==> src/rtl/pc_sequencer.sv <==
// pc_sequencer: PC hold/recovery sequencing with I-miss tracking and perf counters
module pc_sequencer #(
  parameter int CNT_W = 16
) (
  input  logic             clk,
  input  logic             reset_n,
  input  logic             i_miss,
  input  logic             i_ready,
  input  logic             d_req,
  input  logic             d_ready,
  input  logic             load_use,
  input  logic             mispredict,
  input  logic [15:0]      resolved_target,
  input  logic             pred_jump,
  input  logic [15:0]      pred_target,
  input  logic             perf_clr,
  output logic             stall,
  output logic             stall_pc,
  output logic             stall_mem,
  output logic             bubble,
  output logic [15:0]      pc_recovered,
  output logic             jump,
  output logic [15:0]      jump_target,
  output logic [1:0]       fsm_state,
  output logic [CNT_W-1:0] stall_cycles,
  output logic [7:0]       flush_count
);
  typedef enum logic [1:0] {RUN = 2'd0, IMISS = 2'd1, RECOVER = 2'd2} state_t;
  state_t state, state_nxt;
  logic drop_fill, drop_nxt, accept;
  // hold controls and fetch-redirect outputs derived from current state
  always_comb begin
    stall_mem   = d_req & ~d_ready;
    stall       = load_use & ~stall_mem;
    stall_pc    = (state == IMISS) | ((state == RUN) & i_miss);
    bubble      = state == RECOVER;
    jump        = pred_jump & (state == RUN) & ~i_miss;
    jump_target = pred_target;
    fsm_state   = state;
    accept      = mispredict & ~stall_mem & (state != RECOVER);
  end
  // next state; a fill that was already in flight when a mispredict hit is swallowed by drop_fill
  always_comb begin
    state_nxt = state;
    drop_nxt  = ((state == IMISS) & accept) ? 1'b1 : i_ready ? 1'b0 : drop_fill;
    case (state)
      RUN:     state_nxt = accept ? RECOVER : i_miss ? IMISS : RUN;
      IMISS:   state_nxt = accept ? RECOVER : (i_ready & ~drop_fill) ? RUN : IMISS;
      default: state_nxt = RUN;
    endcase
  end
  // state, recovery PC and stale-fill flag
  always_ff @(posedge clk or negedge reset_n) begin
    if (!reset_n) begin
      state        <= RUN;
      drop_fill    <= 1'b0;
      pc_recovered <= '0;
    end else begin
      state     <= state_nxt;
      drop_fill <= drop_nxt;
      if (accept) pc_recovered <= resolved_target;
    end
  end
  // saturating stall counter and wrapping flush counter
  always_ff @(posedge clk or negedge reset_n) begin
    if (!reset_n) begin
      stall_cycles <= '0;
      flush_count  <= '0;
    end else if (perf_clr) begin
      stall_cycles <= '0;
      flush_count  <= '0;
    end else begin
      if ((stall | stall_pc | stall_mem) & ~&stall_cycles) stall_cycles <= stall_cycles + 1'b1;
      if (accept) flush_count <= flush_count + 8'd1;
    end
  end
endmodule

==> config.mk <==
export PLATFORM = ihp-sg13g2
export DESIGN_NAME = pc_sequencer
export DESIGN_NICKNAME = d
export VERILOG_FILES = /design/src/rtl/pc_sequencer.sv
export SDC_FILE = /design/constraint.sdc
export NUM_CORES = 1
export LEC_CHECK = 0
export BUFFER_PORTS_ARGS = -buffer_cell sg13g2_buf_2
export CELL_PAD_IN_SITES_DETAIL_PLACEMENT = 1
export CELL_PAD_IN_SITES_GLOBAL_PLACEMENT = 1
export CORE_ASPECT_RATIO = 0.7
export CORE_MARGIN = 20
export CORE_UTILIZATION = 38
export CTS_BUF_LIST = sg13g2_buf_8
export CTS_CLUSTER_SIZE = 5
export DETAILED_ROUTE_END_ITERATION = 16
export GPL_ROUTABILITY_DRIVEN = 0
export PLACE_DENSITY_LB_ADDON = 0.1
export SYNTH_ARGS = -nofsm -noshare
export SYNTH_HDL_FRONTEND = slang
export SYNTH_SLANG_ARGS = --single-unit
==> constraint.sdc <==
create_clock -name clk -period 1.4 [get_ports clk]
set_clock_uncertainty 0.15 [all_clocks]
set_input_delay 0.07 -clock clk [delete_from_list [all_inputs] [get_ports clk]]
set_output_delay 0.07 -clock clk [all_outputs]
set_load 0.05 [all_outputs]
==> results.sh, run 1 <==
export IMPL_status="finished, final reports clean"
export IMPL_min_from="i_miss"
export IMPL_synthDistinctLibCells=28
export IMPL_timing_setup_tns_ns=0
export IMPL_clk_latency_ns=0.17
export IMPL_final_setup_viol_count=0
export IMPL_drc=0
export IMPL_power_density_nw_per_um2=607
export IMPL_hold_ws_ns=0.0950
export IMPL_post_place_ws_ns=0.0603
export IMPL_syn_avg_cell_area_um2=18.6
export IMPL_wl_per_cell_um=27.9
export IMPL_period_minus_slack_ns=1.34
export IMPL_coreArea_um2=9340
export IMPL_ys_ff_latch=43
export IMPL_die_y_um=123
export IMPL_crit_path_start_kind="register"
export IMPL_antenna_found_initial=0
export IMPL_diodes=0
export IMPL_grt_ovfl_total=0
export IMPL_cts_root_buffer="buf_8"
export IMPL_dp_hpwl_um=6290
export IMPL_grt_pass1_vias=1971
export IMPL_portBuffers=72
export IMPL_die_x_um=158
export IMPL_layout_common_cells="buf_2 (75), dfrbpq_1 (42), dlygate4sd3_1 (36)"
export IMPL_synthToLayoutAreaGrowth_pct=41.1
export IMPL_r2r_slack_ns=0.06
export IMPL_wl_um=9080
export IMPL_grt_max_degree=9
export IMPL_ir_drop_uv=5360
export IMPL_drv_fanout=0
export IMPL_drive_gt1_share_pct=28.6
export IMPL_path_clk_slew_ns=0.03
export IMPL_finalCritPeriodShare_pct=95.4
export IMPL_cp_required_ns=1.30
export IMPL_first_iter_violations=62
export IMPL_numClockSinks=43
export IMPL_reg2regPathDepth=5
export IMPL_hold_viol_final=0
export IMPL_pin_count=105
export IMPL_relSlewSlack_pct=90.4
export IMPL_cp_end_kind="register"
export IMPL_grt_use_total_pct=6.34
export IMPL_critical_path_class="reg -> reg"
export IMPL_cts_tree="done"
export IMPL_synth_fp_nets=241
export IMPL_die_area_um2=19400
export IMPL_worst_pin_slew_ns=0.240
export IMPL_fmaxAchievable_mhz=748
export IMPL_rows=21
export IMPL_holdPathEnd="fsm_state[0]$_DFF_PN0_"
export IMPL_p_leak_nw=267
export IMPL_grt_pass1_wl_um=13600
export IMPL_final_common_cell="buf_2"
export IMPL_clockBufferDepth=2
export IMPL_synth_flop_cell="dfrbpq_1"
export IMPL_synth_seq_area_share_pct=56.9
export IMPL_r2r_end="stall_cycles[12]$_DFFE_PN0P_"
export IMPL_postRouteAntennaNets=0
export IMPL_taps=0
export IMPL_r2r_start="stall_cycles[3]$_DFFE_PN0P_"
export IMPL_cts_buffers=9
export IMPL_yosys_area_top_type_share_pct=56.9
export IMPL_hp_class="in -> reg"
export IMPL_syn_inst=199
export IMPL_synth_area_leaders="dfrbpq_1 (57%), mux2_1 (8.8%), nor2_1 (4.3%), buf_1 (3.7%), nor3_1 (2.9%)"
export IMPL_maxSlewViolCount=0
export IMPL_initial_utilization_pct=39.6
export IMPL_worstPathMaxFanout=5
export IMPL_dr_pass1_iters=4
export IMPL_synth_area_um2=3700
export IMPL_max_cap_violations=0
export IMPL_cp_arrival_ns=1.24
export IMPL_grt_setup_unrepaired="no"
export IMPL_hold_path_depth=4
export IMPL_layout_setup_ws_ns=0.0639
export IMPL_yosysTopAreaCell="dfrbpq_1"
export IMPL_nNetsFinal=364
export IMPL_yosysWarnings=1
export IMPL_num_vias=1755
export IMPL_via_per_inst=5.40
export IMPL_cts_htree_levels=3
sequential cells by signal, indices dropped and copies added, names as in the netlist:
| register | count |
|---|---|
| drop_fill | 1 |
| flush_count | 8 |
| fsm_state | 2 |
| pc_recovered | 16 |
| stall_cycles | 16 |
timing repair:
| action | CTS | global route |
|---|---|---|
| hold endpoints to repair | 41 | 0 |
| gates resized for setup | 0 | 2 |
| hold buffers | 36 | 0 |
| setup endpoints to repair | 0 | 8 |
| setup buffers | 0 | 3 |
power breakdown:
group	internal, mW	total [mW]	switching (mW)
combinational	0.205	0.543	0.338
clock	0.483	0.802	0.319
sequential	1.78	1.83	0.0427
area by class of cell:
| class | count | area (µm²) |
|---|---|---|
| Inverter | 11 | 59.9 |
| Fill cell | 588 | 4110 |
| Clock inverter | 5 | 27.2 |
| Sequential cell | 43 | 2110 |
| Timing Repair Buffer | 134 | 1440 |
| Multi-Input combinational cell | 123 | 1370 |
| Clock buffer | 9 | 212 |
logic make-up after synthesis:
logic type / share of synthesized area [%]
AOI/OAI and AO/OA: 4.27
muxes: 8.83
DFF: 56.9
buffers and inverters: 6.38
xor gates and xnor gates: 3.92
and+or+nand+nor: 19.7
critical path: stages, from the launching register on:
cell,delay [ns]
dfrbpq_1,0.22
nand4_1,0.18
or2_2,0.21
nor3_2,0.15
and2_1,0.14
mux2_1,0.16
Yosys cell counts, drive strengths merged, types with 2 or more instances:
master / n
a21oi: 10
a221oi: 3
and2: 4
and3: 4
buf: 22
dfrbpq: 43
inv: 11
mux2: 18
nand2: 8
nand2b: 2
nand3: 7
nand4: 3
nor2: 23
nor2b: 6
nor3: 13
nor4: 5
or2: 4
xnor2: 5
xor2: 5
metal layers:
layer	GRT usage [%]	vias up	part of all wire [%]	routed length, µm
Metal1	-	943	-	-
Metal2	14.0	810	49	4440
Metal3	11.5	2	51	4610
Metal4	0	0	0.23	21
Metal5	0	-	0	0
stage by stage:
step	total power [mW]	instances	area [µm²]	util, %
6_report	3.17	325	5220	55.9
5_1_grt	3.27	325	5220	55.9
4_1_cts	3.19	322	5180	55.5
3_5_place_dp	2.28	272	4350	46.6
3_3_place_gp	2.28	272	4350	46.6
2_1_floorplan	2.16	199	3710	-
worst max-delay path by stage:
stage          slack [ns]                        start                           end
2_1_floorplan      0.0009  stall_cycles[7]$_DFFE_PN0P_  stall_cycles[12]$_DFFE_PN0P_
3_3_place_gp          0.1       fsm_state[0]$_DFF_PN0_   stall_cycles[1]$_DFFE_PN0P_
3_5_place_dp         0.06  stall_cycles[6]$_DFFE_PN0P_  stall_cycles[12]$_DFFE_PN0P_
4_1_cts              0.04  stall_cycles[4]$_DFFE_PN0P_  stall_cycles[13]$_DFFE_PN0P_
5_1_grt             0.009  stall_cycles[3]$_DFFE_PN0P_  stall_cycles[10]$_DFFE_PN0P_
6_report             0.06  stall_cycles[3]$_DFFE_PN0P_  stall_cycles[12]$_DFFE_PN0P_
(Power assumes the default switching activity.)
==> run 2: changes to the inputs <==
- BUFFER_PORTS_ARGS: -buffer_cell sg13g2_buf_2 -> default
- CORE_UTILIZATION: 38 -> 48
- DONT_BUFFER_PORTS: default -> 1
==> results.sh, run 2 (synthesized netlist as in run 1, its figures left out) <==
export IMPL_status="complete, but fails checks"
export IMPL_violations="fanout limit"
export IMPL_drc=0
export IMPL_post_place_ws_ns=0.0712
export IMPL_hp_class="in -> reg"
export IMPL_clk_latency_ns=0.17
export IMPL_cp_end_kind="register"
export IMPL_layout_setup_ws_ns=0.0694
export IMPL_p_leak_nw=156
export IMPL_rows=18
export IMPL_drive_gt1_share_pct=8.12
export IMPL_relSlewSlack_pct=87.1
export IMPL_cts_root_buffer="buf_8"
export IMPL_r2r_slack_ns=0.10
export IMPL_nNetsFinal=310
export IMPL_timing_setup_tns_ns=0
export IMPL_grt_max_degree=44
export IMPL_grt_pass1_wl_um=14400
export IMPL_final_setup_viol_count=0
export IMPL_via_per_inst=6.34
export IMPL_nFillCells=415
export IMPL_drv_fanout=1
export IMPL_die_x_um=145
export IMPL_coreArea_um2=7120
export IMPL_grt_ovfl_total=0
export IMPL_r2r_start="fsm_state[1]$_DFF_PN0_"
export IMPL_grt_use_total_pct=8.36
export IMPL_wl_um=9930
export IMPL_dp_hpwl_um=6110
export IMPL_top_regs="pc_recovered: 16 flops, stall_cycles: 16 flops, flush_count: 8 flops"
export IMPL_antenna_found_initial=0
export IMPL_synthToLayoutAreaGrowth_pct=29.1
export IMPL_clockBufferDepth=2
export IMPL_numClockSinks=43
export IMPL_hold_viol_final=0
export IMPL_initial_utilization_pct=52.0
export IMPL_cp_required_ns=1.30
export IMPL_crit_path_start_kind="primary input"
export IMPL_grt_pass1_vias=1801
export IMPL_finalCritPeriodShare_pct=95.0
export IMPL_dr_pass1_iters=4
export IMPL_maxSlewViolCount=0
export IMPL_cts_htree_levels=3
export IMPL_cp_arrival_ns=1.23
export IMPL_path_clk_slew_ns=0.03
export IMPL_first_iter_violations=123
export IMPL_die_y_um=113
export IMPL_holdPathEnd="pc_recovered[2]$_DFFE_PN0P_"
export IMPL_critical_path_class="in -> reg"
export IMPL_portBuffers=0
export IMPL_max_cap_violations=0
export IMPL_final_common_cell="dfrbpq_1"
export IMPL_pin_count=105
export IMPL_num_vias=1717
export IMPL_layout_common_cells="dfrbpq_1 (42), buf_1 (39), dlygate4sd3_1 (37)"
export IMPL_worst_pin_slew_ns=0.323
export IMPL_fin_cells=271
export IMPL_cts_tree="done"
export IMPL_placed_cells=214
export IMPL_min_from="mispredict"
export IMPL_r2r_end="pc_recovered[13]$_DFFE_PN0P_"
export IMPL_ir_drop_uv=5820
export IMPL_diodes=0
export IMPL_die_area_um2=16400
export IMPL_postRouteAntennaNets=0
export IMPL_period_minus_slack_ns=1.33
export IMPL_hold_ws_ns=0.0388
export IMPL_cts_buffers=9
export IMPL_finalPower_mw=3.11
export IMPL_taps=0
export IMPL_grt_setup_unrepaired="yes"
export IMPL_wl_per_cell_um=36.6
export IMPL_hold_path_depth=3
export IMPL_worstPathMaxFanout=3
export IMPL_power_density_nw_per_um2=651
export IMPL_reg2regPathDepth=5
export IMPL_fmaxAchievable_mhz=752
run 2: layout make-up:
class / instances / area (µm²) / share of cell area (%)
flip-flops and latches: 43 / 2110 / 44.1
clock buffers: 9 / 212 / 4.45
inverters: 11 / 59.9 / 1.25
repair buffers: 80 / 989 / 20.7
clock inverters: 5 / 27.2 / 0.570
multi-input cells: 123 / 1380 / 28.9
run 2: timing repair:
action	in CTS	in global routing
setup buffers	0	1
endpoints found under the hold margin	102	43
resized for setup	0	2
hold buffers	36	2
setup endpoints to repair	0	3
run 2: worst max path at each step:
stage	from	to	slack (ns)	cells past startpoint
floorplan	stall_cycles[7]$_DFFE_PN0P_	stall_cycles[12]$_DFFE_PN0P_	0.0009	5
global placement	fsm_state[0]$_DFF_PN0_	stall_cycles[8]$_DFFE_PN0P_	0.13	6
detailed placement	fsm_state[0]$_DFF_PN0_	stall_cycles[8]$_DFFE_PN0P_	0.07	6
CTS	fsm_state[0]$_DFF_PN0_	stall_cycles[8]$_DFFE_PN0P_	0.04	6
global route	fsm_state[0]$_DFF_PN0_	stall_cycles[8]$_DFFE_PN0P_	-0.02	6
finish	mispredict	flush_count[7]$_DFFE_PN0P_	0.07	6
run 2: power breakdown:
part           total, mW  switching, mW  internal, mW
registers           1.97          0.184          1.78
clock network      0.805          0.322         0.483
logic              0.340          0.191         0.149
run 2: worst max-delay path: stages:
cell           delay (ns)
dlygate4sd3_1        0.37
nand4_1              0.17
nor4_2               0.25
nand3_1              0.18
xor2_1               0.13
nor2_1               0.06
run 2: through the flow:
stage               cell area [µm²]  utilization [%]
floorplan                      3710                -
global placement               3830             53.8
detailed placement             3830             53.8
CTS                            4660             65.4
global route                   4780             67.1
finish                         4780             67.1
run 2: layer usage:
layer / vias to the layer above / routed length [µm] / global-route usage, %
Metal5: - / 0 / 0
Metal4: 0 / 204 / 0.0294
Metal3: 35 / 4660 / 13.3
Metal2: 847 / 5060 / 21.2
Metal1: 835 / - / -
